The PDK used here is ASAP7 with modified .lib files: the timing, capacitance and power values were changed, while the .lef, .gds and wire RC files are unchanged. All results below are for the modified .lib, and differ from what the original PDK gives.

`config.mk`:
```
export PLATFORM = asap7
export DESIGN_NAME = i2c_target_responder_flat
export DESIGN_NICKNAME = d
export VERILOG_FILES = /design/src/rtl/i2c_target_responder_pkg.sv /design/src/rtl/i2c_target_responder_if.sv /design/src/rtl/i2c_target_responder_line_filter.sv /design/src/rtl/i2c_target_responder.sv /design/src/flat_wrapper.sv
export SDC_FILE = /design/constraint.sdc
export NUM_CORES = 1
export LEC_CHECK = 0
export BUFFER_PORTS_ARGS = -buffer_cell BUFx3_ASAP7_75t_R
export CAP_MARGIN = 20
export CORE_AREA = 1 1 13.5 7.5
export CORNER = WC
export DETAILED_ROUTE_END_ITERATION = 8
export DIE_AREA = 0 0 14.5 8.5
export GPL_TIMING_DRIVEN = 0
export PLACE_DENSITY = 0.81
export SLEW_MARGIN = 25
export SYNTH_ARGS = -nofsm -noshare
export SYNTH_HDL_FRONTEND = slang
export SYNTH_HIERARCHICAL = 1
export SYNTH_MINIMUM_KEEP_SIZE = 0
export SYNTH_SLANG_ARGS = --single-unit
export WC_NLDM_LIB_FILES = /design/modified/asap7sc7p5t_AO_RVT_SS_nldm_211120.lib /design/modified/asap7sc7p5t_INVBUF_RVT_SS_nldm_220122.lib /design/modified/asap7sc7p5t_OA_RVT_SS_nldm_211120.lib /design/modified/asap7sc7p5t_SIMPLE_RVT_SS_nldm_211120.lib /design/modified/asap7sc7p5t_SEQ_RVT_SS_nldm_220123.lib
```
`constraint.sdc`:
```
# times in ps, capacitances in fF
create_clock -name clock -period 880 [get_ports clock]
set_input_delay 0 -clock clock [delete_from_list [all_inputs] [get_ports clock]]
set_output_delay 0 -clock clock [all_outputs]
set_load 3 [all_outputs]
```
`src/rtl/i2c_target_responder_pkg.sv`:
```
// Shared I2C definitions: address width, ACK/NACK bus levels and target FSM states.
package i2c_target_responder_pkg;

    localparam int unsigned I2C_ADDR_W = 7;
    localparam logic        I2C_ACK    = 1'b0;
    localparam logic        I2C_NACK   = 1'b1;

    typedef enum logic [3:0] {
        ST_IDLE,
        ST_ADDRESS,
        ST_ADDR_ACK,
        ST_REG_ADDR,
        ST_REG_ACK,
        ST_WRITE_DATA,
        ST_DATA_ACK,
        ST_READ_DATA,
        ST_MASTER_ACK,
        ST_WAIT_STOP
    } state_t;

endpackage

```
`src/rtl/i2c_target_responder_if.sv`:
```
// Pad-side I2C lines plus the byte-wide register-file port of the target.
interface i2c_target_responder_if;

    logic       i2c_scl_in;
    logic       i2c_sda_in;
    logic       i2c_sda_control;
    logic [7:0] reg_address;
    logic [7:0] write_data;
    logic       write_strobe;
    logic [7:0] read_data;
    logic       read_strobe;
    logic       busy;

    modport slave (
        input  i2c_scl_in, i2c_sda_in, read_data,
        output i2c_sda_control, reg_address, write_data, write_strobe, read_strobe, busy
    );

    modport master (
        output i2c_scl_in, i2c_sda_in, read_data,
        input  i2c_sda_control, reg_address, write_data, write_strobe, read_strobe, busy
    );

endinterface

```
`src/rtl/i2c_target_responder_line_filter.sv`:
```
// One I2C line: 2-FF synchronizer, FILTER_DEPTH glitch filter, edge pulses.
module i2c_line_filter #(
    parameter int unsigned FILTER_DEPTH = 3
) (
    input  logic clk_i,
    input  logic rst_ni,
    input  logic line_i,
    output logic level_o,
    output logic rise_o,
    output logic fall_o
);

    localparam logic [3:0] LAST_CNT = 4'(FILTER_DEPTH - 1);

    logic       sync1_q, sync2_q;
    logic       level_q, level_d;
    logic       prev_q;
    logic [3:0] cnt_q, cnt_d;

    // Synchronizer, filtered level, its delayed copy and the run-length counter.
    always_ff @(posedge clk_i or negedge rst_ni) begin
        if (!rst_ni) begin
            sync1_q <= 1'b1;
            sync2_q <= 1'b1;
            level_q <= 1'b1;
            prev_q  <= 1'b1;
            cnt_q   <= '0;
        end else begin
            sync1_q <= line_i;
            sync2_q <= sync1_q;
            level_q <= level_d;
            prev_q  <= level_q;
            cnt_q   <= cnt_d;
        end
    end

    // Adopt the synchronized level only after FILTER_DEPTH consecutive differing samples.
    always_comb begin
        level_d = level_q;
        cnt_d   = '0;
        if (sync2_q != level_q) begin
            if (cnt_q == LAST_CNT) begin
                level_d = sync2_q;
            end else begin
                cnt_d = cnt_q + 4'd1;
            end
        end
    end

    assign level_o = level_q;
    assign rise_o  = level_q & ~prev_q;
    assign fall_o  = ~level_q & prev_q;

endmodule

```
`src/rtl/i2c_target_responder.sv`:
```
// I2C target endpoint: bus event decode, address match, register write/read port.
module i2c_target_responder
    import i2c_target_responder_pkg::*;
#(
    parameter logic [I2C_ADDR_W-1:0] SLAVE_ADDRESS = 7'h3C,
    parameter int unsigned           FILTER_DEPTH  = 3
) (
    input logic                   clock,
    input logic                   reset,
    i2c_target_responder_if.slave i2c
);

    logic scl_lvl, scl_rise, scl_fall;
    logic sda_lvl, sda_rise, sda_fall;

    i2c_line_filter #(.FILTER_DEPTH(FILTER_DEPTH)) u_scl_filter (
        .clk_i  (clock),
        .rst_ni (reset),
        .line_i (i2c.i2c_scl_in),
        .level_o(scl_lvl),
        .rise_o (scl_rise),
        .fall_o (scl_fall)
    );

    i2c_line_filter #(.FILTER_DEPTH(FILTER_DEPTH)) u_sda_filter (
        .clk_i  (clock),
        .rst_ni (reset),
        .line_i (i2c.i2c_sda_in),
        .level_o(sda_lvl),
        .rise_o (sda_rise),
        .fall_o (sda_fall)
    );

    state_t     state_q, state_d;
    logic [2:0] bit_cnt_q, bit_cnt_d;
    logic [7:0] shift_q, shift_d;
    logic [7:0] reg_addr_q, reg_addr_d;
    logic [7:0] wdata_q, wdata_d;
    logic       sda_ctrl_q, sda_ctrl_d;
    logic       wstrobe_q, wstrobe_d;
    logic       rstrobe_q, rstrobe_d;
    logic       busy_q, busy_d;
    logic       rw_q, rw_d;

    logic       start_det, stop_det, rx_last;
    logic [7:0] rx_byte;

    assign start_det = scl_lvl & sda_fall;
    assign stop_det  = scl_lvl & sda_rise;
    assign rx_byte   = {shift_q[6:0], sda_lvl};
    assign rx_last   = scl_rise && (bit_cnt_q == 3'd7);

    // FSM state register.
    always_ff @(posedge clock or negedge reset) begin
        if (!reset) begin
            state_q <= ST_IDLE;
        end else begin
            state_q <= state_d;
        end
    end

    // Next state; START/STOP override bit handling. In ACK states sda_ctrl_q doubles
    // as the phase flag: still released means the first falling edge is pending.
    always_comb begin
        state_d = state_q;
        if (stop_det) begin
            state_d = ST_IDLE;
        end else if (start_det) begin
            state_d = ST_ADDRESS;
        end else begin
            case (state_q)
                ST_ADDRESS: begin
                    if (rx_last) begin
                        state_d = (rx_byte[7:1] == SLAVE_ADDRESS) ? ST_ADDR_ACK : ST_WAIT_STOP;
                    end
                end
                ST_ADDR_ACK: begin
                    if (scl_fall && !sda_ctrl_q) begin
                        state_d = rw_q ? ST_READ_DATA : ST_REG_ADDR;
                    end
                end
                ST_REG_ADDR: if (rx_last) state_d = ST_REG_ACK;
                ST_REG_ACK, ST_DATA_ACK: begin
                    if (scl_fall && !sda_ctrl_q) state_d = ST_WRITE_DATA;
                end
                ST_WRITE_DATA: if (rx_last) state_d = ST_DATA_ACK;
                ST_READ_DATA: begin
                    if (scl_fall && (bit_cnt_q == 3'd7)) state_d = ST_MASTER_ACK;
                end
                ST_MASTER_ACK: begin
                    // A NACK leaves on the rising edge, so any falling edge here follows an ACK.
                    if (scl_rise && (sda_lvl == I2C_NACK)) begin
                        state_d = ST_WAIT_STOP;
                    end else if (scl_fall) begin
                        state_d = ST_READ_DATA;
                    end
                end
                default: state_d = state_q;
            endcase
        end
    end

    // Datapath and output next values driven by the current state and bus events.
    always_comb begin
        bit_cnt_d  = bit_cnt_q;
        shift_d    = shift_q;
        reg_addr_d = reg_addr_q;
        wdata_d    = wdata_q;
        sda_ctrl_d = sda_ctrl_q;
        busy_d     = busy_q;
        rw_d       = rw_q;
        wstrobe_d  = 1'b0;
        rstrobe_d  = (state_d == ST_READ_DATA) && (state_q != ST_READ_DATA);

        if (wstrobe_q) begin
            reg_addr_d = reg_addr_q + 8'd1;
        end
        if (rstrobe_q) begin
            shift_d    = i2c.read_data;
            sda_ctrl_d = i2c.read_data[7];
        end

        if (stop_det) begin
            sda_ctrl_d = 1'b1;
            busy_d     = 1'b0;
        end else if (start_det) begin
            bit_cnt_d  = '0;
            sda_ctrl_d = 1'b1;
        end else begin
            case (state_q)
                ST_ADDRESS, ST_REG_ADDR, ST_WRITE_DATA: begin
                    if (scl_rise) begin
                        shift_d   = rx_byte;
                        bit_cnt_d = bit_cnt_q + 3'd1;
                    end
                    if (rx_last) begin
                        bit_cnt_d = '0;
                        if (state_q == ST_ADDRESS && rx_byte[7:1] == SLAVE_ADDRESS) begin
                            busy_d = 1'b1;
                            rw_d   = rx_byte[0];
                        end
                        if (state_q == ST_REG_ADDR) reg_addr_d = rx_byte;
                        if (state_q == ST_WRITE_DATA) begin
                            wdata_d   = rx_byte;
                            wstrobe_d = 1'b1;
                        end
                    end
                end
                ST_ADDR_ACK, ST_REG_ACK, ST_DATA_ACK: begin
                    if (scl_fall) sda_ctrl_d = sda_ctrl_q ? I2C_ACK : 1'b1;
                end
                ST_READ_DATA: begin
                    if (scl_fall) begin
                        bit_cnt_d = bit_cnt_q + 3'd1;
                        if (bit_cnt_q == 3'd7) begin
                            bit_cnt_d  = '0;
                            sda_ctrl_d = 1'b1;
                        end else begin
                            shift_d    = {shift_q[6:0], 1'b0};
                            sda_ctrl_d = shift_q[6];
                        end
                    end
                end
                ST_MASTER_ACK: begin
                    if (scl_rise && (sda_lvl == I2C_ACK)) reg_addr_d = reg_addr_q + 8'd1;
                end
                default: sda_ctrl_d = 1'b1;
            endcase
        end
    end

    // Datapath and output registers.
    always_ff @(posedge clock or negedge reset) begin
        if (!reset) begin
            bit_cnt_q  <= '0;
            shift_q    <= '0;
            reg_addr_q <= '0;
            wdata_q    <= '0;
            sda_ctrl_q <= 1'b1;
            wstrobe_q  <= 1'b0;
            rstrobe_q  <= 1'b0;
            busy_q     <= 1'b0;
            rw_q       <= 1'b0;
        end else begin
            bit_cnt_q  <= bit_cnt_d;
            shift_q    <= shift_d;
            reg_addr_q <= reg_addr_d;
            wdata_q    <= wdata_d;
            sda_ctrl_q <= sda_ctrl_d;
            wstrobe_q  <= wstrobe_d;
            rstrobe_q  <= rstrobe_d;
            busy_q     <= busy_d;
            rw_q       <= rw_d;
        end
    end

    assign i2c.i2c_sda_control = sda_ctrl_q;
    assign i2c.reg_address     = reg_addr_q;
    assign i2c.write_data      = wdata_q;
    assign i2c.write_strobe    = wstrobe_q;
    assign i2c.read_strobe     = rstrobe_q;
    assign i2c.busy            = busy_q;

endmodule

```
`src/flat_wrapper.sv`:
```
// flat-port wrapper written by rule: the top's interface ports become plain ports
module i2c_target_responder_flat import i2c_target_responder_pkg::*;
#(
    parameter logic [I2C_ADDR_W-1:0] SLAVE_ADDRESS = 7'h3C,
    parameter int unsigned           FILTER_DEPTH  = 3
)
  (clock, reset, i2c_i2c_scl_in, i2c_i2c_sda_in, i2c_read_data, i2c_i2c_sda_control, i2c_reg_address, i2c_write_data, i2c_write_strobe, i2c_read_strobe, i2c_busy);
  i2c_target_responder_if i2c_i ();
  input logic clock;
  input logic reset;
  input wire logic [$bits(i2c_i.i2c_scl_in)-1:0] i2c_i2c_scl_in;
  input wire logic [$bits(i2c_i.i2c_sda_in)-1:0] i2c_i2c_sda_in;
  input wire logic [$bits(i2c_i.read_data)-1:0] i2c_read_data;
  output wire logic [$bits(i2c_i.i2c_sda_control)-1:0] i2c_i2c_sda_control;
  output wire logic [$bits(i2c_i.reg_address)-1:0] i2c_reg_address;
  output wire logic [$bits(i2c_i.write_data)-1:0] i2c_write_data;
  output wire logic [$bits(i2c_i.write_strobe)-1:0] i2c_write_strobe;
  output wire logic [$bits(i2c_i.read_strobe)-1:0] i2c_read_strobe;
  output wire logic [$bits(i2c_i.busy)-1:0] i2c_busy;
  assign i2c_i.i2c_scl_in = i2c_i2c_scl_in;
  assign i2c_i.i2c_sda_in = i2c_i2c_sda_in;
  assign i2c_i.read_data = i2c_read_data;
  assign i2c_i2c_sda_control = i2c_i.i2c_sda_control;
  assign i2c_reg_address = i2c_i.reg_address;
  assign i2c_write_data = i2c_i.write_data;
  assign i2c_write_strobe = i2c_i.write_strobe;
  assign i2c_read_strobe = i2c_i.read_strobe;
  assign i2c_busy = i2c_i.busy;
  i2c_target_responder #(.SLAVE_ADDRESS(SLAVE_ADDRESS), .FILTER_DEPTH(FILTER_DEPTH)) u_core (.clock(clock), .reset(reset), .i2c(i2c_i));
endmodule
```
`asap7_excerpts/config.mk`:
```
# Excerpt of asap7/config.mk
# The design's config.mk overrides what is set with ?=.
export DONT_USE_CELLS          = *x1p*_ASAP7* *xp*_ASAP7*
export DONT_USE_CELLS          += SDF* ICG*
export IO_PLACER_H             ?= M4
export IO_PLACER_V             ?= M5
export MIN_ROUTING_LAYER       ?= M2
export MIN_CLK_ROUTING_LAYER   ?= M4
export MAX_ROUTING_LAYER       ?= M7
```
`asap7_excerpts/tech.lef`:
```
# Excerpt of asap7/lef/asap7_tech_1x_201209.lef
LAYER M1
  TYPE ROUTING ;
  DIRECTION VERTICAL ;
  PITCH 0.036 ;
  WIDTH 0.018 ;
END M1
LAYER M2
  TYPE ROUTING ;
  DIRECTION HORIZONTAL ;
  WIDTH 0.018 ;
  PITCH 0.045 0.036 ;
END M2
LAYER M3
  TYPE ROUTING ;
  DIRECTION VERTICAL ;
  PITCH 0.036 ;
  WIDTH 0.018 ;
END M3
LAYER M4
  TYPE ROUTING ;
  DIRECTION HORIZONTAL ;
  PITCH 0.048 ;
  WIDTH 0.024 ;
END M4
LAYER M5
  TYPE ROUTING ;
  DIRECTION VERTICAL ;
  PITCH 0.048 ;
  WIDTH 0.024 ;
END M5
LAYER M6
  TYPE ROUTING ;
  DIRECTION HORIZONTAL ;
  PITCH 0.064 ;
  WIDTH 0.032 ;
END M6
LAYER M7
  TYPE ROUTING ;
  DIRECTION VERTICAL ;
  PITCH 0.064 ;
  WIDTH 0.032 ;
  TYPE ROUTING ;
  DIRECTION VERTICAL ;
END M7
# Excerpt of asap7/lef/asap7sc7p5t_28_R_1x_220121a.lef
SITE asap7sc7p5t
  CLASS CORE ;
  SIZE 0.054 BY 0.270 ;
END asap7sc7p5t
```
`asap7_excerpts/setRC.tcl`:
```
# Excerpt of asap7/setRC.tcl
# Resistance in kohm and capacitance in fF, per um of wire. Final timing uses extracted values instead.
set_layer_rc -layer M2 -resistance 4.62311E-02 -capacitance 1.84542E-01
set_layer_rc -layer M3 -resistance 3.63251E-02 -capacitance 1.53955E-01
set_layer_rc -layer M4 -resistance 2.03083E-02 -capacitance 1.89434E-01
set_layer_rc -layer M5 -resistance 1.93005E-02 -capacitance 1.71593E-01
set_layer_rc -layer M6 -resistance 1.18619E-02 -capacitance 1.76146E-01
set_layer_rc -layer M7 -resistance 1.25311E-02 -capacitance 1.47030E-01
set_wire_rc -signal -resistance 3.23151E-02 -capacitance 1.73323E-01
set_wire_rc -clock -resistance 5.13971E-02 -capacitance 1.44549E-01
```
`asap7_excerpts/modified/cells.lib`:
```
/* Modified .lib (not the original ASAP7 values) */
/* An excerpt, not the whole library; the values are the modified ones that the flow read. Cells:
   for some kinds of gate, the type with the most total area after synthesis (run 1). Some cells of
   the worst setup path after synthesis (run 1) are included. Some of that path's arcs have their
   delay table, with only the index points near the path's slews and loads. Of an arc's conditions,
   only those that set its delay on the path are kept. The other tables are samples, cut to their
   first index points. All files have the units and conditions of the first. Other cells, attributes
   and tables are omitted. */
/* /design/modified/asap7sc7p5t_AO_RVT_SS_nldm_211120.lib (modified) */
library (asap7sc7p5t_AO_RVT_SS_nldm_211120) {
  delay_model : table_lookup;
  capacitive_load_unit (1,ff);
  leakage_power_unit : "1pW";
  time_unit : "1ps";
  voltage_unit : "1V";
  nom_voltage : 0.63;
  lu_table_template (delay_template_7x7_x1) {
    variable_1 : input_net_transition;
    variable_2 : total_output_net_capacitance;
  }
  cell (AO21x1_ASAP7_75t_R) {
    area : 0.08748;
    leakage_power () {
      value : 2042.33;
    }
    pin (Y) {
      direction : output;
      function : "(A1 * A2) + (B)";
    }
    pin (A1) {
      direction : input;
      capacitance : 0.694583;
      rise_capacitance : 0.694583;
      fall_capacitance : 0.684531;
    }
    pin (A2) {
      direction : input;
      capacitance : 0.71314;
      rise_capacitance : 0.712819;
      fall_capacitance : 0.71314;
    }
    pin (B) {
      direction : input;
      capacitance : 0.71434;
      rise_capacitance : 0.70921;
      fall_capacitance : 0.71434;
    }
  }
  cell (AO32x1_ASAP7_75t_R) {
    area : 0.11664;
    pin (Y) {
      direction : output;
      function : "(A1 * A2 * A3) + (B1 * B2)";
      timing () {
        related_pin : "A1";
        timing_sense : positive_unate;
        timing_type : combinational;
        when : "(A2 * A3 * B1 * !B2)";
        cell_rise (delay_template_7x7_x1) {
          index_1 ("40, 80, 160");
          index_2 ("0.72, 1.44");
          values ( \
            "62.6359, 71.2489", \
            "76.1183, 84.9873", \
            "94.6376, 103.771" \
          );
        }
      }
      timing () {
        related_pin : "B1";
        timing_sense : positive_unate;
        timing_type : combinational;
        when : "(A1 * A2 * !A3 * B2)";
        cell_rise (delay_template_7x7_x1) {
          index_1 ("20, 40");
          index_2 ("0.72, 1.44");
          values ( \
            "55.063, 63.9914", \
            "64.4072, 73.324" \
          );
        }
      }
    }
    pin (A1) {
      direction : input;
      capacitance : 0.63042;
      rise_capacitance : 0.626543;
      fall_capacitance : 0.63042;
    }
    pin (A2) {
      direction : input;
      capacitance : 0.516853;
      rise_capacitance : 0.516853;
      fall_capacitance : 0.513232;
    }
    pin (A3) {
      direction : input;
      capacitance : 0.582058;
      rise_capacitance : 0.582058;
      fall_capacitance : 0.576901;
    }
    pin (B1) {
      direction : input;
      capacitance : 0.560779;
      rise_capacitance : 0.560779;
      fall_capacitance : 0.560462;
    }
    pin (B2) {
      direction : input;
      capacitance : 0.503677;
      rise_capacitance : 0.503677;
      fall_capacitance : 0.49802;
    }
  }
}
/* /design/modified/asap7sc7p5t_INVBUF_RVT_SS_nldm_220122.lib (modified) */
library (asap7sc7p5t_INVBUF_RVT_SS_nldm_211120) {
  lu_table_template (delay_template_7x7_x1) {
    variable_1 : input_net_transition;
    variable_2 : total_output_net_capacitance;
  }
  cell (BUFx6f_ASAP7_75t_R) {
    area : 0.1458;
    leakage_power () {
      value : 5205.09;
    }
    pin (Y) {
      direction : output;
      function : "A";
      timing () {
        related_pin : "A";
        timing_sense : positive_unate;
        timing_type : combinational;
        cell_rise (delay_template_7x7_x1) {
          index_1 ("5, 10");
          index_2 ("2.88, 5.76");
          values ( \
            "18.0695, 21.4027", \
            "19.7432, 23.1332" \
          );
        }
      }
    }
    pin (A) {
      direction : input;
      capacitance : 1.49978;
      rise_capacitance : 1.49978;
      fall_capacitance : 1.49815;
    }
  }
  cell (INVx1_ASAP7_75t_R) {
    area : 0.04374;
    leakage_power () {
      value : 1074.88;
    }
    pin (Y) {
      direction : output;
      function : "!A";
      timing () {
        related_pin : "A";
        timing_sense : negative_unate;
        timing_type : combinational;
        cell_fall (delay_template_7x7_x1) {
          index_1 ("40, 80");
          index_2 ("0.72, 1.44");
          values ( \
            "26.0462, 34.1236", \
            "35.1257, 46.7696" \
          );
        }
      }
    }
    pin (A) {
      direction : input;
      capacitance : 0.729245;
      rise_capacitance : 0.729245;
      fall_capacitance : 0.728421;
    }
  }
}
/* /design/modified/asap7sc7p5t_OA_RVT_SS_nldm_211120.lib (modified) */
library (asap7sc7p5t_OA_RVT_SS_nldm_211120) {
  lu_table_template (delay_template_7x7_x1) {
    variable_1 : input_net_transition;
    variable_2 : total_output_net_capacitance;
  }
  power_lut_template (power_template_7x7_x1) {
    variable_1 : input_transition_time;
    variable_2 : total_output_net_capacitance;
  }
  cell (OA21x2_ASAP7_75t_R) {
    area : 0.10206;
    leakage_power () {
      value : 3743.52;
    }
    pin (Y) {
      direction : output;
      function : "(A1 * B) + (A2 * B)";
      timing () {
        related_pin : "A1";
        timing_sense : positive_unate;
        timing_type : combinational;
        cell_rise (delay_template_7x7_x1) {
          index_1 ("5, 10, 20");
          index_2 ("1.44, 2.88, 5.76");
          values ( \
            "30.8012, 36.7195, 47.0491", \
            "32.363, 38.2894, 48.6224", \
            "35.8843, 41.7825, 52.1233" \
          );
        }
      }
      internal_power () {
        related_pin : "B";
        when : "(!A1 * A2)";
        rise_power (power_template_7x7_x1) {
          index_1 ("5, 10");
          index_2 ("1.44, 2.88");
          values ( \
            "0.104617, 0.109213", \
            "0.103153, 0.107587" \
          );
        }
      }
    }
    pin (A1) {
      direction : input;
      capacitance : 0.595086;
      rise_capacitance : 0.589664;
      fall_capacitance : 0.595086;
    }
    pin (A2) {
      direction : input;
      capacitance : 0.629792;
      rise_capacitance : 0.629792;
      fall_capacitance : 0.628888;
    }
    pin (B) {
      direction : input;
      capacitance : 0.616665;
      rise_capacitance : 0.616665;
      fall_capacitance : 0.609635;
    }
  }
}
/* /design/modified/asap7sc7p5t_SIMPLE_RVT_SS_nldm_211120.lib (modified) */
library (asap7sc7p5t_SIMPLE_RVT_SS_nldm_211120) {
  lu_table_template (delay_template_7x7_x1) {
    variable_1 : input_net_transition;
    variable_2 : total_output_net_capacitance;
  }
  power_lut_template (power_template_7x7_x1) {
    variable_1 : input_transition_time;
    variable_2 : total_output_net_capacitance;
  }
  cell (AND2x2_ASAP7_75t_R) {
    area : 0.08748;
    leakage_power () {
      value : 3478.03;
    }
    pin (Y) {
      direction : output;
      function : "(A * B)";
      timing () {
        related_pin : "A";
        timing_sense : positive_unate;
        timing_type : combinational;
        cell_rise (delay_template_7x7_x1) {
          index_1 ("160, 320");
          index_2 ("2.88, 5.76");
          values ( \
            "86.8038, 101.489", \
            "107.513, 122.881" \
          );
        }
      }
    }
    pin (A) {
      direction : input;
      capacitance : 0.519095;
      rise_capacitance : 0.519095;
      fall_capacitance : 0.507099;
    }
    pin (B) {
      direction : input;
      capacitance : 0.56885;
      rise_capacitance : 0.56827;
      fall_capacitance : 0.56885;
    }
  }
  cell (NAND2x1_ASAP7_75t_R) {
    area : 0.08748;
    leakage_power () {
      value : 1172.88;
    }
    pin (Y) {
      direction : output;
      function : "(!A) + (!B)";
      timing () {
        related_pin : "A";
        timing_sense : negative_unate;
        timing_type : combinational;
        cell_rise (delay_template_7x7_x1) {
          index_1 ("5, 10, 20");
          index_2 ("0.72, 1.44, 2.88");
          values ( \
            "20.3799, 26.8421, 39.4941", \
            "22.6184, 29.1361, 41.8407", \
            "27.435, 33.9131, 46.6181" \
          );
        }
      }
      internal_power () {
        related_pin : "B";
        rise_power (power_template_7x7_x1) {
          index_1 ("5, 10");
          index_2 ("0.72, 1.44, 2.88");
          values ( \
            "0.108384, 0.111774, 0.11424", \
            "0.103932, 0.108177, 0.111117" \
          );
        }
      }
    }
    pin (A) {
      direction : input;
      capacitance : 0.850907;
      rise_capacitance : 0.850907;
      fall_capacitance : 0.821026;
    }
    pin (B) {
      direction : input;
      capacitance : 0.850488;
      rise_capacitance : 0.850404;
      fall_capacitance : 0.850488;
    }
  }
  cell (NOR2x1_ASAP7_75t_R) {
    area : 0.08748;
    leakage_power () {
      value : 1514.83;
    }
    pin (Y) {
      direction : output;
      function : "(!A * !B)";
      timing () {
        related_pin : "A";
        timing_sense : negative_unate;
        timing_type : combinational;
        cell_rise (delay_template_7x7_x1) {
          index_1 ("5, 10");
          index_2 ("0.72, 1.44, 2.88");
          values ( \
            "15.3392, 20.4543, 30.5729", \
            "17.1345, 22.2875, 32.4477" \
          );
        }
      }
    }
    pin (A) {
      direction : input;
      capacitance : 1.24107;
      rise_capacitance : 1.20528;
      fall_capacitance : 1.24107;
    }
    pin (B) {
      direction : input;
      capacitance : 1.26146;
      rise_capacitance : 1.26146;
      fall_capacitance : 1.25919;
    }
  }
  cell (OR2x4_ASAP7_75t_R) {
    area : 0.11664;
    pin (Y) {
      direction : output;
      function : "(A) + (B)";
      timing () {
        related_pin : "A";
        timing_sense : positive_unate;
        timing_type : combinational;
        cell_fall (delay_template_7x7_x1) {
          index_1 ("20, 40");
          index_2 ("2.88, 5.76");
          values ( \
            "56.3193, 62.8044", \
            "61.5538, 68.0406" \
          );
        }
      }
    }
    pin (A) {
      direction : input;
      capacitance : 0.616958;
      rise_capacitance : 0.606727;
      fall_capacitance : 0.616958;
    }
    pin (B) {
      direction : input;
      capacitance : 0.637091;
      rise_capacitance : 0.637091;
      fall_capacitance : 0.636196;
    }
  }
  cell (OR3x1_ASAP7_75t_R) {
    area : 0.08748;
    leakage_power () {
      value : 1297.88;
    }
    pin (Y) {
      direction : output;
      function : "(A) + (B) + (C)";
    }
    pin (A) {
      direction : input;
      capacitance : 0.719424;
      rise_capacitance : 0.719424;
      fall_capacitance : 0.718455;
    }
    pin (B) {
      direction : input;
      capacitance : 0.669283;
      rise_capacitance : 0.660645;
      fall_capacitance : 0.669283;
    }
    pin (C) {
      direction : input;
      capacitance : 0.669965;
      rise_capacitance : 0.658262;
      fall_capacitance : 0.669965;
    }
  }
  cell (OR4x1_ASAP7_75t_R) {
    area : 0.10206;
    pin (Y) {
      direction : output;
      function : "(A) + (B) + (C) + (D)";
      timing () {
        related_pin : "D";
        timing_sense : positive_unate;
        timing_type : combinational;
        cell_fall (delay_template_7x7_x1) {
          index_1 ("20, 40");
          index_2 ("2.88, 5.76");
          values ( \
            "79.1627, 96.5516", \
            "82.4765, 99.8648" \
          );
        }
      }
    }
    pin (A) {
      direction : input;
      capacitance : 0.725724;
      rise_capacitance : 0.725724;
      fall_capacitance : 0.722033;
    }
    pin (B) {
      direction : input;
      capacitance : 0.667943;
      rise_capacitance : 0.65956;
      fall_capacitance : 0.667943;
    }
    pin (C) {
      direction : input;
      capacitance : 0.662667;
      rise_capacitance : 0.652311;
      fall_capacitance : 0.662667;
    }
    pin (D) {
      direction : input;
      capacitance : 0.687679;
      rise_capacitance : 0.675031;
      fall_capacitance : 0.687679;
    }
  }
  cell (TIEHIx1_ASAP7_75t_R) {
    area : 0.04374;
    leakage_power () {
      value : 1.36551;
    }
    pin (H) {
      direction : output;
      function : "1";
    }
  }
  cell (XNOR2x2_ASAP7_75t_R) {
    area : 0.16038;
    leakage_power () {
      value : 4165.55;
    }
    pin (Y) {
      direction : output;
      function : "(A * B) + (!A * !B)";
      timing () {
        related_pin : "A";
        timing_sense : positive_unate;
        timing_type : combinational;
        when : "B";
        cell_rise (delay_template_7x7_x1) {
          index_1 ("5, 10, 20");
          index_2 ("1.44, 2.88, 5.76");
          values ( \
            "29.0033, 34.3559, 43.6042", \
            "30.207, 35.5614, 44.8106", \
            "32.5793, 37.9239, 47.176" \
          );
        }
      }
    }
    pin (A) {
      direction : input;
      capacitance : 1.10067;
      rise_capacitance : 1.09968;
      fall_capacitance : 1.10067;
    }
    pin (B) {
      direction : input;
      capacitance : 1.04773;
      rise_capacitance : 1.04773;
      fall_capacitance : 0.943851;
    }
  }
}
/* /design/modified/asap7sc7p5t_SEQ_RVT_SS_nldm_220123.lib (modified) */
library (asap7sc7p5t_SEQ_RVT_SS_nldm_220123) {
  lu_table_template (delay_template_7x7) {
    variable_1 : input_net_transition;
    variable_2 : total_output_net_capacitance;
  }
  power_lut_template (passive_power_template_7x1) {
    variable_1 : input_transition_time;
  }
  cell (DFFASRHQNx1_ASAP7_75t_R) {
    area : 0.37908;
    leakage_power () {
      value : 3603.95;
    }
    pin (QN) {
      direction : output;
      function : "IQN";
      timing () {
        related_pin : "CLK";
        timing_sense : non_unate;
        timing_type : rising_edge;
        cell_fall (delay_template_7x7) {
          index_1 ("5, 10");
          index_2 ("2.88, 5.76");
          values ( \
            "158.958, 190.399", \
            "161.798, 193.218" \
          );
        }
      }
    }
    pin (CLK) {
      direction : input;
      capacitance : 0.581536;
      rise_capacitance : 0.581536;
      fall_capacitance : 0.580751;
      internal_power () {
        when : "(!D * !RESETN * !SETN * !QN)";
        rise_power (passive_power_template_7x1) {
          index_1 ("5, 10");
          values ( \
            "0.18255, 0.181199" \
          );
        }
      }
    }
    pin (D) {
      direction : input;
      capacitance : 0.707267;
      rise_capacitance : 0.707267;
      fall_capacitance : 0.699069;
    }
    pin (RESETN) {
      direction : input;
      capacitance : 0.943394;
      rise_capacitance : 0.943394;
      fall_capacitance : 0.939428;
    }
    pin (SETN) {
      direction : input;
      capacitance : 1.37539;
      rise_capacitance : 1.37539;
      fall_capacitance : 1.37471;
    }
    ff (IQN,IQNN) {
      clear : "!SETN";
      clocked_on : "CLK";
      next_state : "!D";
      preset : "!RESETN";
    }
  }
}
```
(results with the modified .lib)
# Cells and area after synthesis (run 1), for the excerpt's cell types

Cells by type:

| cell type                     | count | area (um2) |
|---|---|---|
| DFFASRHQNx1                   | 51    | 19.333 |
| NAND2x1                       | 29    | 2.537 |
| OA21x2                        | 21    | 2.143 |
| AO21x1                        | 23    | 2.012 |
| INVx1                         | 45    | 1.968 |
| AND2x2                        | 20    | 1.750 |
| XNOR2x2                       | 9     | 1.443 |
| AO32x1                        | 10    | 1.166 |
| OR3x1                         | 12    | 1.050 |
| NOR2x1                        | 10    | 0.875 |
| OR4x1                         | 4     | 0.408 |
| OR2x4                         | 3     | 0.350 |
| BUFx6f                        | 2     | 0.292 |
| TIEHIx1                       | 3     | 0.131 |
| types not in the excerpt (30) | 85    | 10.658 |
| all cells                     | 327   | 46.117 |

# Slew, load and delay along the worst setup path after synthesis (run 1)

No wires, ideal clock.

Path kind: register to register
Launch clock arrival: 0.0 ps

Arcs:

| cell type   | arc       | transitions  | input transition (ps) | load (fF) | arc delay (ps) | arrival at the output (ps) |
|---|---|---|---|---|---|---|
| DFFASRHQNx1 | CLK -> QN | rise -> fall | 0.0                   | 3.15      | 159.1          | 159.1 |
| INVx1       | A -> Y    | fall -> rise | 95.9                  | 6.91      | 120.6          | 279.7 |
| AND2x2      | A -> Y    | rise -> rise | 166.4                 | 4.64      | 96.6           | 376.3 |
| INVx1       | A -> Y    | rise -> fall | 61.3                  | 1.19      | 37.4           | 413.6 |
| OR2x4       | A -> Y    | fall -> fall | 39.0                  | 1.98      | 59.3           | 472.9 |
| OR4x1       | D -> Y    | fall -> fall | 27.0                  | 3.53      | 84.2           | 557.1 |
| INVx1       | A -> Y    | fall -> rise | 52.3                  | 2.12      | 50.7           | 607.9 |
| AO32x1      | A1 -> Y   | rise -> rise | 62.8                  | 0.56      | 68.4           | 676.3 |
| AO32x1      | B1 -> Y   | rise -> rise | 30.6                  | 0.71      | 59.9           | 736.1 |

Arrival: 736.1 ps
Data required time: 819.6 ps
Path slack: 83.5 ps

(results with the modified .lib)
==> impl_metrics.xml, run 1 <==
<?xml version="1.0" encoding="UTF-8"?>
<metrics>
  <group name="clocking">
    <metric name="clk_transition_reported_paths" unit="ps">42</metric>
    <metric name="tritoncts_clock_tree" unit="">done</metric>
    <metric name="cts-htree-levels" unit="">2</metric>
    <metric name="cts_made_buffers" unit="">5</metric>
    <metric name="cts.root.buffer_cell" unit="">BUFx4_ASAP7_75t_R</metric>
    <metric name="clkLatencyLatePin" unit="ps">78</metric>
    <metric name="cts_sinks" unit="">51</metric>
    <metric name="clk_path_buf_depth" unit="">2</metric>
    <metric name="postCtsSetupRepairBufs" unit="">0</metric>
  </group>
  <group name="power">
    <metric name="report.power.total" unit="uW">196</metric>
    <metric name="power_leakage" unit="uW">0.743</metric>
    <metric name="worst_ir_drop_vdd" unit="V">0.00181</metric>
    <metric name="power_per_cell_area" unit="nW/um^2">3580</metric>
  </group>
  <group name="global_routing">
    <metric name="pin_count_of_the_biggest_net_entering_global_routing" unit="">52</metric>
    <metric name="groute.usage.overall" unit="%">8.78</metric>
    <metric name="wire_length_of_the_first_global_routing_pass" unit="mm">1.40</metric>
    <metric name="grt_remaining_overflow" unit="">0</metric>
    <metric name="grt_pass1_vias" unit="">3160</metric>
  </group>
  <group name="timing">
    <metric name="setup_viol" unit="">0</metric>
    <metric name="setup_ws" unit="ps">61.5</metric>
    <metric name="max_freq" unit="GHz">1.22</metric>
    <metric name="finalMaxSlewViolations" unit="">0</metric>
    <metric name="unrepaired_setup_endpoints_after_global_routing" unit="">no</metric>
    <metric name="hold_viol" unit="">0</metric>
    <metric name="worst_pin_slew" unit="ps">219</metric>
    <metric name="layout_min_cycle_time" unit="ps">819</metric>
    <metric name="setup_tns" unit="ps">0</metric>
    <metric name="slew_headroom" unit="%">31.5</metric>
    <metric name="finalClockSkew" unit="ps">5.59</metric>
    <metric name="final_min_period_over_clock_period" unit="%">93.0</metric>
  </group>
  <group name="final_layout">
    <metric name="sequential_cell_area" unit="sq um">19.3</metric>
    <metric name="antenna_cells_inserted" unit="">0</metric>
    <metric name="layout.nets" unit="">448</metric>
    <metric name="layout-area-overhead-vs-synth" unit="%">18.7</metric>
    <metric name="multi_input_comb_area" unit="sq um">23.1</metric>
    <metric name="n_fill_cell" unit="">400</metric>
    <metric name="layout.core_utilization" unit="%">70.7</metric>
    <metric name="drive_above_1_share" unit="%">36.9</metric>
    <metric name="finalNonFillerCells" unit="">482</metric>
  </group>
  <group name="drt">
    <metric name="totalWireLength" unit="um">843</metric>
    <metric name="antenna_violating_nets_post_route" unit="">0</metric>
    <metric name="routed_via_density" unit="">7.04</metric>
    <metric name="drcViolationCount" unit="">0</metric>
    <metric name="initialDrtViolationCount" unit="">83</metric>
    <metric name="route.vias.total" unit="">3392</metric>
    <metric name="routedWlPerCell" unit="um">1.75</metric>
    <metric name="detailedRoute.firstPassIterationCount" unit="">4</metric>
  </group>
  <group name="worst_setup_path">
    <metric name="worst-path-max-fanout" unit="">9</metric>
    <metric name="reg2reg_to" unit="">u_core/i2c.reg_address[6]$_DFF_PN0_</metric>
    <metric name="timing.critical_path.to_type" unit="">flip-flop</metric>
    <metric name="timing.critical_path.arrival" unit="ps">849</metric>
    <metric name="r2r_slack" unit="ps">61</metric>
    <metric name="setup.worst_path.class" unit="">reg2reg</metric>
    <metric name="regToRegStartpoint" unit="">u_core/u_scl_filter/level_o$_DFFE_PN1P_</metric>
    <metric name="timing.critical_path.required" unit="ps">910</metric>
    <metric name="worst_setup_path_endpoint" unit="">u_core/i2c.reg_address[6]$_DFF_PN0_</metric>
    <metric name="timing.reg2reg.worst_path_depth" unit="">8</metric>
    <metric name="worst_setup_path_startpoint" unit="">u_core/u_scl_filter/level_o$_DFFE_PN1P_</metric>
    <metric name="setup.worst_path.start_class" unit="">flip-flop</metric>
  </group>
  <group name="yosys">
    <metric name="synth_seq_area_share" unit="%">41.9</metric>
    <metric name="synth_cells" unit="">327</metric>
    <metric name="synthArstFlopShare" unit="%">100</metric>
    <metric name="synth_top_cells_by_area" unit="">DFFASRHQNx1_ASAP7_75t_R 42%, NAND2x1_ASAP7_75t_R 5.5%, OA21x2_ASAP7_75t_R 4.6%</metric>
    <metric name="ys_ff_latch" unit="">51</metric>
    <metric name="syn_area_per_cell" unit="sq um">0.141</metric>
    <metric name="yosys_most_used_dff" unit="">DFFASRHQNx1_ASAP7_75t_R</metric>
    <metric name="yosysUniqueCellTypes" unit="">44</metric>
    <metric name="synth_warnings" unit="">35</metric>
    <metric name="netlist.area_leader.share" unit="%">41.9</metric>
    <metric name="synth_area" unit="sq um">46.1</metric>
    <metric name="synthDominantAreaCellType" unit="">DFFASRHQNx1_ASAP7_75t_R</metric>
  </group>
  <group name="hold_path">
    <metric name="hp-class" unit="">in2reg</metric>
  </group>
  <group name="placed_design">
    <metric name="placement.io_buffers" unit="">31</metric>
    <metric name="detailedPlacementHpwl" unit="um">622</metric>
    <metric name="dp_cells" unit="">452</metric>
    <metric name="globalplace.congestion" unit="">0.602</metric>
    <metric name="placement_setup_slack" unit="ps">28.2</metric>
  </group>
  <group name="die">
    <metric name="dieArea" unit="sq um">123</metric>
    <metric name="floorplan.die.height" unit="um">8.50</metric>
    <metric name="pin_count" unit="">32</metric>
    <metric name="rows" unit="">23</metric>
    <metric name="initial_core_util" unit="%">59.5</metric>
    <metric name="placeableCoreArea" unit="sq um">77.5</metric>
    <metric name="die_w" unit="um">14.5</metric>
  </group>
  <group name="run">
    <metric name="cap_viol_max_count" unit="">0</metric>
  </group>
  <group name="outcome">
    <metric name="run_status" unit="">complete, no violations</metric>
  </group>
</metrics>
power by group:
part | switching, uW | internal [uW] | total [uW] | leakage, uW
Combinational | 63.9 | 37.3 | 102 | 0.638
Clock | 20.1 | 7.71 | 27.8 | 0.0101
Sequential | 17.8 | 48.5 | 66.3 | 0.0947
Total | 102 | 93.5 | 196 | 0.743
logic make-up (layout without fill, tap and decap cells):
group / Yosys count / count (layout) / share of synthesized area (%)
simple gates: 108 / 108 / 23.7
compound gates: 92 / 92 / 22.2
buf+inv: 61 / 122 / 7.68
flops: 51 / 51 / 41.9
xor+xnor: 12 / 12 / 4.17
other cells: 3 / 51 / 0.285
area by class of cell:
cell class              count  share of cell area [%]
plain buffers              10                    2.16
inverters                  51                    4.34
flip-flops and latches     51                    35.3
multi-input cells         212                    42.2
well taps                  46                    2.45
clock inverters             1                   0.133
repair buffers             54                    8.23
clock buffers               6                    1.07
tie cells                  51                    4.08
cell usage in the layout, fill, tap and decap left out, types with 2 or more instances in the layout:
master                   instances
BUFx6f_ASAP7_75t_R               2
AND2x2_ASAP7_75t_R              20
BUFx3_ASAP7_75t_R               32
AO22x1_ASAP7_75t_R               5
TIEHIx1_ASAP7_75t_R             51
AO21x1_ASAP7_75t_R              23
OA21x2_ASAP7_75t_R              21
AND3x1_ASAP7_75t_R               9
AND2x4_ASAP7_75t_R               2
OR2x4_ASAP7_75t_R                3
OAI21x1_ASAP7_75t_R              9
INVx2_ASAP7_75t_R                4
INVx1_ASAP7_75t_R               44
BUFx4_ASAP7_75t_R                6
AO22x2_ASAP7_75t_R               3
OR2x2_ASAP7_75t_R                2
AND4x1_ASAP7_75t_R               4
DFFASRHQNx1_ASAP7_75t_R         51
BUFx2_ASAP7_75t_R               26
OR4x1_ASAP7_75t_R                4
NAND2x1_ASAP7_75t_R             29
OA211x2_ASAP7_75t_R              9
OR5x1_ASAP7_75t_R                3
AOI21x1_ASAP7_75t_R              5
AOI211x1_ASAP7_75t_R             2
OAI22x1_ASAP7_75t_R              2
INVx3_ASAP7_75t_R                4
XNOR2x2_ASAP7_75t_R              9
AND5x2_ASAP7_75t_R               3
OR3x1_ASAP7_75t_R               12
NOR2x1_ASAP7_75t_R              10
AO32x1_ASAP7_75t_R              10
XOR2x2_ASAP7_75t_R               3
BUFx5_ASAP7_75t_R                2
critical path, cell delays in order, from the launching register on:
cell	delay [ps]
DFFASRHQNx1_ASAP7_75t_R	192
INVx2_ASAP7_75t_R	94
AND2x2_ASAP7_75t_R	93
INVx1_ASAP7_75t_R	44
OR2x4_ASAP7_75t_R	62
OR4x1_ASAP7_75t_R	89
INVx1_ASAP7_75t_R	60
AO22x1_ASAP7_75t_R	67
AO32x1_ASAP7_75t_R	67
what timing repair did:
action | 4_1_cts | 5_1_grt
endpoints found under the hold margin | 60 | 0
setup endpoints to repair | 0 | 2
hold buffers | 23 | 0
metal layers:
metal | GRT usage [%] | part of all wire (%) | wire, um | vias to the layer above
M1 | - | - | - | 1284
M2 | 19.4 | 37 | 312 | 1853
M3 | 18.6 | 50 | 422 | 221
M4 | 2.57 | 9.8 | 83 | 34
M5 | 2.21 | 2.8 | 24 | 0
M6 | 0 | 0 | 0 | 0
M7 | 0 | 0 | 0 | -
state kept, by name (all words and copies together) (netlist names):
| signal | count |
|---|---|
| u_core/i2c.i2c_sda_control | 1 |
| u_core/u_scl_filter/sync1_q | 1 |
| u_core/u_scl_filter/prev_q | 1 |
| u_core/u_sda_filter/level_o | 1 |
| u_core/u_sda_filter/sync2_q | 1 |
| u_core/shift_q | 7 |
| u_core/i2c.reg_address | 8 |
| u_core/u_scl_filter/cnt_q | 4 |
| u_core/bit_cnt_q | 3 |
| u_core/u_sda_filter/cnt_q | 4 |
| u_core/i2c.write_strobe | 1 |
| u_core/u_sda_filter/sync1_q | 1 |
| u_core/i2c.read_strobe | 1 |
| u_core/rw_q | 1 |
| u_core/u_scl_filter/level_o | 1 |
| u_core/i2c.busy | 1 |
| u_core/u_scl_filter/sync2_q | 1 |
| u_core/u_sda_filter/prev_q | 1 |
| u_core/i2c.write_data | 8 |
| u_core/state_q | 4 |
per-stage QoR:
stage,area [sq um],hold slack (ps)
2_1_floorplan,48.2,-65.5
3_3_place_gp,52.3,-6.51
3_5_place_dp,52.3,-6.45
4_1_cts,54.7,0.775
5_1_grt,54.7,3.26
6_report,54.7,2.42
worst min path at each step:
stage / to / start / slack [ps] / cells past startpoint
floorplan: u_core/i2c.i2c_sda_control$_DFF_PN1_ / reset / -66 / 0
global placement: u_core/u_scl_filter/sync1_q$_DFF_PN1_ / i2c_i2c_scl_in / -7 / 1
detailed placement: u_core/u_scl_filter/sync1_q$_DFF_PN1_ / i2c_i2c_scl_in / -6 / 1
CTS: u_core/shift_q[1]$_DFF_PN0_ / i2c_read_data[1] / 0.8 / 5
global route: u_core/shift_q[1]$_DFF_PN0_ / i2c_read_data[1] / 3 / 5
finish: u_core/shift_q[1]$_DFF_PN0_ / i2c_read_data[1] / 2 / 5
cell usage after synthesis, drive strengths merged (4+ instances only):
| cell | n |
|---|---|
| AND3 | 11 |
| AO22 | 8 |
| AO32 | 10 |
| OA211 | 9 |
| AO21 | 23 |
| DFFASRHQN | 51 |
| OAI21 | 9 |
| NOR2 | 10 |
| OA21 | 21 |
| AND2 | 22 |
| BUF | 10 |
| OR2 | 5 |
| NAND2 | 30 |
| AND4 | 4 |
| AOI21 | 5 |
| AND5 | 4 |
| INV | 51 |
| XNOR2 | 9 |
| OR3 | 13 |
| OR4 | 5 |
(Power assumes the default switching activity.)
==> inputs of run 2 (changes only) <==
--- a/config.mk
+++ b/config.mk
@@ -5,14 +5,16 @@
 export SDC_FILE = /design/constraint.sdc
 export NUM_CORES = 1
 export LEC_CHECK = 0
+export ABC_AREA = 1
 export BUFFER_PORTS_ARGS = -buffer_cell BUFx3_ASAP7_75t_R
 export CAP_MARGIN = 20
-export CORE_AREA = 1 1 13.5 7.5
+export CORE_AREA = 1 1 14.1 7.8
 export CORNER = WC
 export DETAILED_ROUTE_END_ITERATION = 8
-export DIE_AREA = 0 0 14.5 8.5
+export DIE_AREA = 0 0 15.1 8.8
+export GPL_ROUTABILITY_DRIVEN = 1
 export GPL_TIMING_DRIVEN = 0
-export PLACE_DENSITY = 0.81
+export PLACE_DENSITY = 0.8
 export SLEW_MARGIN = 25
 export SYNTH_ARGS = -nofsm -noshare
 export SYNTH_HDL_FRONTEND = slang
(results with the modified .lib)
==> run 2 against run 1 <==
Critical endpoint is now u_core/i2c.reg_address[1]$_DFF_PN0_. Cell area rose by 8.2%. Sequential cell count unchanged. Via count grew 0.83%. Register-to-register slack improved by 26 ps. Largest cell class unchanged. First-iteration DRC count increased by 1.2%. Power up 21%. Maximum frequency up 3.3%. Sequential power rose by 6.9%. Clock power is 15% higher.
==> impl_metrics.xml, run 2 <==
<?xml version="1.0" encoding="UTF-8"?>
<metrics>
  <group name="yosys">
    <metric name="syn_area_per_cell" unit="sq um">0.132</metric>
    <metric name="synthDominantAreaCellType" unit="">DFFASRHQNx1_ASAP7_75t_R</metric>
    <metric name="yosys-top-cells-count" unit="">66 x NOR2x1_ASAP7_75t_R, 51 x DFFASRHQNx1_ASAP7_75t_R, 51 x INVx1_ASAP7_75t_R</metric>
    <metric name="yosysUniqueCellTypes" unit="">32</metric>
    <metric name="synth_seq_area_share" unit="%">38.6</metric>
    <metric name="synthArstFlopShare" unit="%">100</metric>
    <metric name="synth_cells" unit="">381</metric>
    <metric name="ys_ff_latch" unit="">51</metric>
    <metric name="synth_area" unit="sq um">50.1</metric>
    <metric name="synth_warnings" unit="">35</metric>
    <metric name="netlist.area_leader.share" unit="%">38.6</metric>
    <metric name="yosys_most_used_dff" unit="">DFFASRHQNx1_ASAP7_75t_R</metric>
    <metric name="synth_top_cells_by_area" unit="">DFFASRHQNx1_ASAP7_75t_R 39%, NOR2x1_ASAP7_75t_R 12%, OAI21x1_ASAP7_75t_R 6.7%</metric>
    <metric name="synth.most_common_cell" unit="">NOR2x1_ASAP7_75t_R</metric>
  </group>
  <group name="timing">
    <metric name="setup_tns" unit="ps">0</metric>
    <metric name="max_freq" unit="GHz">1.26</metric>
    <metric name="setup_viol" unit="">0</metric>
    <metric name="slew_headroom" unit="%">36.3</metric>
    <metric name="final_min_period_over_clock_period" unit="%">90.0</metric>
    <metric name="layout_min_cycle_time" unit="ps">792</metric>
    <metric name="finalMaxSlewViolations" unit="">0</metric>
    <metric name="finalClockSkew" unit="ps">6.73</metric>
    <metric name="hold_viol" unit="">0</metric>
    <metric name="setup_ws" unit="ps">87.8</metric>
    <metric name="unrepaired_setup_endpoints_after_global_routing" unit="">no</metric>
    <metric name="worst_pin_slew" unit="ps">204</metric>
  </group>
  <group name="final_layout">
    <metric name="layout.nets" unit="">505</metric>
    <metric name="layout_common_cells" unit="">66 x NOR2x1_ASAP7_75t_R, 51 x INVx1_ASAP7_75t_R, 51 x DFFASRHQNx1_ASAP7_75t_R, 51 x TIEHIx1_ASAP7_75t_R, 32 x BUFx3_ASAP7_75t_R</metric>
    <metric name="n_fill_cell" unit="">493</metric>
    <metric name="antenna_cells_inserted" unit="">0</metric>
    <metric name="drive_above_1_share" unit="%">32.0</metric>
    <metric name="finalNonFillerCells" unit="">542</metric>
    <metric name="multi_input_comb_area" unit="sq um">27.1</metric>
    <metric name="layout.core_utilization" unit="%">70.0</metric>
    <metric name="sequential_cell_area" unit="sq um">19.3</metric>
    <metric name="layout_commonest_cell" unit="">NOR2x1_ASAP7_75t_R</metric>
    <metric name="layout-area-overhead-vs-synth" unit="%">18.2</metric>
  </group>
  <group name="die">
    <metric name="initial_core_util" unit="%">59.2</metric>
    <metric name="placeableCoreArea" unit="sq um">84.7</metric>
    <metric name="rows" unit="">24</metric>
    <metric name="pin_count" unit="">32</metric>
    <metric name="floorplan.die.height" unit="um">8.80</metric>
    <metric name="dieArea" unit="sq um">133</metric>
    <metric name="die_w" unit="um">15.1</metric>
  </group>
  <group name="global_routing">
    <metric name="wire_length_of_the_first_global_routing_pass" unit="mm">1.39</metric>
    <metric name="groute.usage.overall" unit="%">8.07</metric>
    <metric name="grt_pass1_vias" unit="">3087</metric>
    <metric name="pin_count_of_the_biggest_net_entering_global_routing" unit="">52</metric>
    <metric name="grt_remaining_overflow" unit="">0</metric>
  </group>
  <group name="clocking">
    <metric name="cts-htree-levels" unit="">2</metric>
    <metric name="clk_path_buf_depth" unit="">2</metric>
    <metric name="clkLatencyLatePin" unit="ps">79</metric>
    <metric name="clk_transition_reported_paths" unit="ps">43</metric>
    <metric name="cts_sinks" unit="">51</metric>
    <metric name="tritoncts_clock_tree" unit="">done</metric>
    <metric name="cts.root.buffer_cell" unit="">BUFx4_ASAP7_75t_R</metric>
    <metric name="cts-hold-fix-buffers" unit="">24</metric>
    <metric name="cts_made_buffers" unit="">5</metric>
    <metric name="postCtsSetupRepairBufs" unit="">0</metric>
  </group>
  <group name="drt">
    <metric name="initialDrtViolationCount" unit="">84</metric>
    <metric name="route.vias.total" unit="">3420</metric>
    <metric name="detailedRoute.firstPassIterationCount" unit="">4</metric>
    <metric name="routedWlPerCell" unit="um">1.54</metric>
    <metric name="drcViolationCount" unit="">0</metric>
    <metric name="routed_via_density" unit="">6.31</metric>
    <metric name="totalWireLength" unit="um">835</metric>
    <metric name="antenna_violating_nets_post_route" unit="">0</metric>
  </group>
  <group name="power">
    <metric name="power_leakage" unit="uW">0.786</metric>
    <metric name="power_per_cell_area" unit="nW/um^2">4000</metric>
    <metric name="worst_ir_drop_vdd" unit="V">0.00133</metric>
    <metric name="switching_share" unit="%">56.2</metric>
    <metric name="power.sequential.fraction" unit="%">29.9</metric>
    <metric name="p_comb_share" unit="%">56.6</metric>
    <metric name="switching_power_total" unit="uW">133</metric>
    <metric name="pwr-share-clk" unit="%">13.5</metric>
    <metric name="cell_internal_power" unit="uW">103</metric>
  </group>
  <group name="worst_setup_path">
    <metric name="timing.critical_path.to_type" unit="">flip-flop</metric>
    <metric name="worst-path-max-fanout" unit="">9</metric>
    <metric name="r2r_slack" unit="ps">88</metric>
    <metric name="reg2reg_to" unit="">u_core/i2c.reg_address[1]$_DFF_PN0_</metric>
    <metric name="timing.critical_path.required" unit="ps">922</metric>
    <metric name="setup.worst_path.start_class" unit="">flip-flop</metric>
    <metric name="timing.critical_path.arrival" unit="ps">834</metric>
    <metric name="setup.worst_path.class" unit="">reg2reg</metric>
    <metric name="timing.reg2reg.worst_path_depth" unit="">10</metric>
    <metric name="regToRegStartpoint" unit="">u_core/u_sda_filter/level_o$_DFFE_PN1P_</metric>
  </group>
  <group name="run">
    <metric name="cap_viol_max_count" unit="">0</metric>
  </group>
  <group name="outcome">
    <metric name="run_status" unit="">complete, no violations</metric>
  </group>
  <group name="placed_design">
    <metric name="detailedPlacementHpwl" unit="um">626</metric>
    <metric name="placement.io_buffers" unit="">31</metric>
    <metric name="placement_setup_slack" unit="ps">91.7</metric>
    <metric name="globalplace.congestion" unit="">0.569</metric>
    <metric name="dp_cells" unit="">510</metric>
  </group>
  <group name="hold_path">
    <metric name="hp-class" unit="">in2async</metric>
  </group>
</metrics>
-- run 2: cell types whose count changed after synthesis, moves of 6 or more --
cell / delta
INVx1_ASAP7_75t_R: +6
AO32x1_ASAP7_75t_R: -10
AND3x1_ASAP7_75t_R: +6
XNOR2x2_ASAP7_75t_R: -6
NAND2x2_ASAP7_75t_R: +7
OAI21x1_ASAP7_75t_R: +20
OR3x1_ASAP7_75t_R: -8
XOR2x2_ASAP7_75t_R: +8
OA211x2_ASAP7_75t_R: -9
NOR3x1_ASAP7_75t_R: +6
NOR2x1_ASAP7_75t_R: +56
-- run 2: cell type report --
type / instances / area share, %
well taps: 48 / 2.36
plain buffers: 6 / 0.861
multi-input cells: 258 / 45.7
inverters: 63 / 5.19
repair buffers: 57 / 8.02
tie cells: 51 / 3.77
clock buffers: 8 / 1.45
flip-flops and latches: 51 / 32.6
-- run 2: logic make-up after synthesis --
family / count (synthesis) / synth area share (%)
compound gates: 78 / 16.7
xor+xnor: 14 / 4.48
buf+inv: 69 / 7.16
flops: 51 / 38.6
other cells: 3 / 0.262
simple gates: 166 / 32.8
-- run 2: power groups by stage --
stage / clock (uW) / combinational (uW) / sequential (uW)
3_3_place_gp: 0 / 130 / 72.8
5_1_grt: 33.9 / 141 / 71.9
2_1_floorplan: 0 / 115 / 70.8
6_report: 31.9 / 134 / 70.9
3_5_place_dp: 0 / 132 / 71.9
4_1_cts: 32.0 / 134 / 70.8
-- run 2: metal layers --
metal,vias to the layer above,global-route usage [%],wire length [um]
M1,1367,-,-
M2,1881,18.7,339
M3,144,16.5,409
M5,0,1.41,17
M4,28,2.51,68
M6,0,0,0
M7,-,0,0
-- run 2: per-stage QoR --
stage	hold slack, ps	instance area [sq um]	total power [uW]
6_report	0.621	59.2	237
5_1_grt	0.526	59.2	247
4_1_cts	2.45	59.2	237
3_5_place_dp	-6.49	56.5	204
3_3_place_gp	-6.55	56.3	203
2_1_floorplan	-65.5	52.2	186
-- run 2: critical path, stage by stage, from the launching register on --
cell	delay (ps)
DFFASRHQNx1_ASAP7_75t_R	175
INVx2_ASAP7_75t_R	89
NOR2x1_ASAP7_75t_R	41
AND2x4_ASAP7_75t_R	57
INVx1_ASAP7_75t_R	34
AND2x2_ASAP7_75t_R	79
INVx1_ASAP7_75t_R	74
NOR2x2_ASAP7_75t_R	72
INVx2_ASAP7_75t_R	55
NAND2x1_ASAP7_75t_R	36
OA21x2_ASAP7_75t_R	39
-- run 2: worst max-delay path by stage --
| stage | startpoint | to | slack [ps] | cells after the start |
|---|---|---|---|---|
| 3_3_place_gp | u_core/u_sda_filter/level_o$_DFFE_PN1P_ | u_core/i2c.reg_address[1]$_DFF_PN0_ | 96 | 10 |
| 4_1_cts | u_core/u_sda_filter/level_o$_DFFE_PN1P_ | u_core/i2c.reg_address[1]$_DFF_PN0_ | 85 | 10 |
| 3_5_place_dp | u_core/u_sda_filter/level_o$_DFFE_PN1P_ | u_core/i2c.reg_address[1]$_DFF_PN0_ | 92 | 10 |
| 6_report | u_core/u_sda_filter/level_o$_DFFE_PN1P_ | u_core/i2c.reg_address[1]$_DFF_PN0_ | 88 | 10 |
| 5_1_grt | u_core/u_sda_filter/level_o$_DFFE_PN1P_ | u_core/i2c.reg_address[1]$_DFF_PN0_ | 54 | 10 |
| 2_1_floorplan | u_core/u_sda_filter/level_o$_DFFE_PN1P_ | u_core/i2c.reg_address[1]$_DFF_PN0_ | 154 | 10 |
==> inputs of run 3 (changes only) <==
--- a/config.mk
+++ b/config.mk
@@ -6,15 +6,15 @@
 export NUM_CORES = 1
 export LEC_CHECK = 0
 export ABC_AREA = 1
-export BUFFER_PORTS_ARGS = -buffer_cell BUFx3_ASAP7_75t_R
 export CAP_MARGIN = 20
-export CORE_AREA = 1 1 14.1 7.8
+export CORE_AREA = 1 1 13.9 7.7
 export CORNER = WC
 export DETAILED_ROUTE_END_ITERATION = 8
-export DIE_AREA = 0 0 15.1 8.8
+export DIE_AREA = 0 0 14.9 8.7
+export DONT_BUFFER_PORTS = 1
 export GPL_ROUTABILITY_DRIVEN = 1
 export GPL_TIMING_DRIVEN = 0
-export PLACE_DENSITY = 0.8
+export PLACE_DENSITY = 0.79
 export SLEW_MARGIN = 25
 export SYNTH_ARGS = -nofsm -noshare
 export SYNTH_HDL_FRONTEND = slang
(results with the modified .lib)
==> run 3 against run 2 <==
Clock skew increased by 0.48 ps. Critical path depth unchanged. Register-to-register slack got worse by 10 ps. Sequential power increased by 0.6%. Sequential share of layout area increased by 0.85 points. Utilization decreased by 0.63 points. Global-route usage increased by 1.1 points. Non-clock buffer count decreased by 17. Clock-buffer cell count decreased by 1. Cell count decreased by 3.1%. Largest cell class unchanged. Highest routed layer unchanged.
==> impl_metrics.xml, run 3 (synthesized netlist as in run 2, its figures left out) <==
<?xml version="1.0" encoding="UTF-8"?>
<metrics>
  <group name="global_routing">
    <metric name="wire_length_of_the_first_global_routing_pass" unit="mm">1.52</metric>
    <metric name="groute.usage.overall" unit="%">9.16</metric>
    <metric name="grt_pass1_vias" unit="">3180</metric>
    <metric name="grt_remaining_overflow" unit="">0</metric>
    <metric name="pin_count_of_the_biggest_net_entering_global_routing" unit="">52</metric>
  </group>
  <group name="die">
    <metric name="rows" unit="">24</metric>
    <metric name="floorplan.die.height" unit="um">8.70</metric>
    <metric name="dieArea" unit="sq um">130</metric>
    <metric name="die_w" unit="um">14.9</metric>
    <metric name="initial_core_util" unit="%">60.2</metric>
    <metric name="pin_count" unit="">32</metric>
    <metric name="placeableCoreArea" unit="sq um">83.3</metric>
  </group>
  <group name="worst_setup_path">
    <metric name="setup.worst_path.start_class" unit="">flip-flop</metric>
    <metric name="setup.worst_path.class" unit="">reg2reg</metric>
    <metric name="timing.critical_path.required" unit="ps">921</metric>
    <metric name="timing.critical_path.to_type" unit="">flip-flop</metric>
    <metric name="worst-path-max-fanout" unit="">9</metric>
    <metric name="r2r_slack" unit="ps">77</metric>
    <metric name="timing.critical_path.arrival" unit="ps">843</metric>
  </group>
  <group name="final_layout">
    <metric name="layout.nets" unit="">488</metric>
    <metric name="layout.core_utilization" unit="%">69.3</metric>
    <metric name="layout_common_cells" unit="">66 x NOR2x1_ASAP7_75t_R, 51 x INVx1_ASAP7_75t_R, 51 x DFFASRHQNx1_ASAP7_75t_R, 51 x TIEHIx1_ASAP7_75t_R, 41 x BUFx2_ASAP7_75t_R</metric>
    <metric name="drive_above_1_share" unit="%">29.6</metric>
    <metric name="antenna_cells_inserted" unit="">0</metric>
    <metric name="layout_commonest_cell" unit="">NOR2x1_ASAP7_75t_R</metric>
    <metric name="n_fill_cell" unit="">458</metric>
    <metric name="layout-area-overhead-vs-synth" unit="%">15.2</metric>
  </group>
  <group name="power">
    <metric name="pwr-share-clk" unit="%">14.0</metric>
    <metric name="power.sequential.fraction" unit="%">29.5</metric>
    <metric name="switching_share" unit="%">56.5</metric>
    <metric name="worst_ir_drop_vdd" unit="V">0.00147</metric>
    <metric name="switching_power_total" unit="uW">136</metric>
    <metric name="power_leakage" unit="uW">0.742</metric>
    <metric name="report.power.total" unit="uW">241</metric>
    <metric name="cell_internal_power" unit="uW">104</metric>
    <metric name="p_comb_share" unit="%">56.5</metric>
    <metric name="power_per_cell_area" unit="nW/um^2">4180</metric>
  </group>
  <group name="clocking">
    <metric name="clkLatencyLatePin" unit="ps">81</metric>
    <metric name="clk_path_buf_depth" unit="">2</metric>
    <metric name="cts_made_buffers" unit="">5</metric>
    <metric name="postCtsSetupRepairBufs" unit="">0</metric>
    <metric name="cts-hold-fix-buffers" unit="">35</metric>
    <metric name="clk_transition_reported_paths" unit="ps">46</metric>
    <metric name="tritoncts_clock_tree" unit="">done</metric>
    <metric name="cts_sinks" unit="">51</metric>
    <metric name="cts.root.buffer_cell" unit="">BUFx4_ASAP7_75t_R</metric>
    <metric name="cts-htree-levels" unit="">2</metric>
  </group>
  <group name="drt">
    <metric name="m3RoutedLength" unit="um">410</metric>
    <metric name="routedLengthm2" unit="um">400</metric>
    <metric name="totalWireLength" unit="um">934</metric>
    <metric name="routed_via_density" unit="">6.66</metric>
    <metric name="drcViolationCount" unit="">0</metric>
    <metric name="detailedRoute.firstPassIterationCount" unit="">4</metric>
    <metric name="antenna_violating_nets_post_route" unit="">0</metric>
    <metric name="routedWlPerCell" unit="um">1.78</metric>
    <metric name="route.vias.total" unit="">3495</metric>
    <metric name="wl_m4" unit="um">107</metric>
    <metric name="initialDrtViolationCount" unit="">74</metric>
  </group>
  <group name="timing">
    <metric name="finalClockSkew" unit="ps">7.20</metric>
    <metric name="slew_headroom" unit="%">36.9</metric>
    <metric name="unrepaired_setup_endpoints_after_global_routing" unit="">no</metric>
    <metric name="worst_pin_slew" unit="ps">202</metric>
    <metric name="final_min_period_over_clock_period" unit="%">91.2</metric>
    <metric name="max_freq" unit="GHz">1.25</metric>
    <metric name="layout_min_cycle_time" unit="ps">803</metric>
    <metric name="setup_tns" unit="ps">0</metric>
    <metric name="finalMaxSlewViolations" unit="">0</metric>
    <metric name="setup_viol" unit="">0</metric>
    <metric name="hold_viol" unit="">0</metric>
  </group>
  <group name="run">
    <metric name="cap_viol_max_count" unit="">0</metric>
  </group>
  <group name="placed_design">
    <metric name="globalplace.congestion" unit="">0.564</metric>
    <metric name="placement.io_buffers" unit="">0</metric>
    <metric name="detailedPlacementHpwl" unit="um">718</metric>
  </group>
  <group name="outcome">
    <metric name="run_status" unit="">complete, no violations</metric>
  </group>
  <group name="hold_path">
    <metric name="hp-class" unit="">in2reg</metric>
  </group>
</metrics>
==> run 3: worst paths after layout <==
path | from | to | cells after the start
max in group asynchronous | reset | u_core/u_sda_filter/prev_q$_DFF_PN1_ | 7
worst max-delay path | u_core/u_sda_filter/level_o$_DFFE_PN1P_ | u_core/i2c.reg_address[1]$_DFF_PN0_ | 10
worst min-delay path | i2c_read_data[4] | u_core/shift_q[4]$_DFF_PN0_ | 4
worst max register to register | u_core/u_sda_filter/level_o$_DFFE_PN1P_ | u_core/i2c.reg_address[1]$_DFF_PN0_ | 10
min in group asynchronous | reset | u_core/state_q[1]$_DFF_PN0_ | 7
worst min register to register | u_core/u_scl_filter/sync1_q$_DFF_PN1_ | u_core/u_scl_filter/sync2_q$_DFF_PN1_ | 1
==> run 3: metrics by stage <==
step / instances / hold slack (ps) / setup slack (ps) / area, sq um
final: 525 / 6.15 / 77.3 / 57.7
after global routing: 525 / 1.44 / 49.0 / 57.7
after CTS: 524 / 4.58 / 83.5 / 57.7
after detailed placement: 481 / -58.8 / 90.7 / 53.9
after global placement: 477 / -57.1 / 89.1 / 53.6
after floorplan: 429 / -65.5 / 154 / 52.2
==> run 3: layer usage <==
layer / vias to the layer above / track usage, % / part of all wire, %
M4: 22 / 3.40 / 11
M7: - / 0 / 0
M1: 1333 / - / -
M2: 1925 / 24.4 / 43
M3: 215 / 15.8 / 44
M5: 0 / 1.31 / 1.6
M6: 0 / 0 / 0
==> run 3: area by class of cell <==
cell class | count | area, sq um | area share, %
clock buffer | 7 | 0.889 | 1.54
sequential | 51 | 19.3 | 33.5
buffer | 6 | 0.510 | 0.884
multi-input combinational | 258 | 27.1 | 46.9
timing repair buffer | 40 | 3.15 | 5.45
tap | 48 | 1.40 | 2.42
inverter | 63 | 3.08 | 5.33
clock inverter | 1 | 0.0729 | 0.126
tie | 51 | 2.23 | 3.86
==> run 3: worst max-delay path, cell delays in order (launching register included) <==
cell                     delay, ps
DFFASRHQNx1_ASAP7_75t_R        174
INVx2_ASAP7_75t_R               91
NOR2x1_ASAP7_75t_R              42
AND2x4_ASAP7_75t_R              59
INVx1_ASAP7_75t_R               34
AND2x2_ASAP7_75t_R              78
INVx1_ASAP7_75t_R               75
NOR2x2_ASAP7_75t_R              73
INVx2_ASAP7_75t_R               56
NAND2x1_ASAP7_75t_R             39
OA21x2_ASAP7_75t_R              40
==> run 3: power groups by stage <==
stage	Clock, uW	Combinational (uW)	Sequential (uW)
finish	33.7	136	71.3
floorplan	0	115	70.8
global placement	0	126	72.9
global route	35.7	142	72.4
CTS	34.2	136	71.3
detailed placement	0	130	72.4
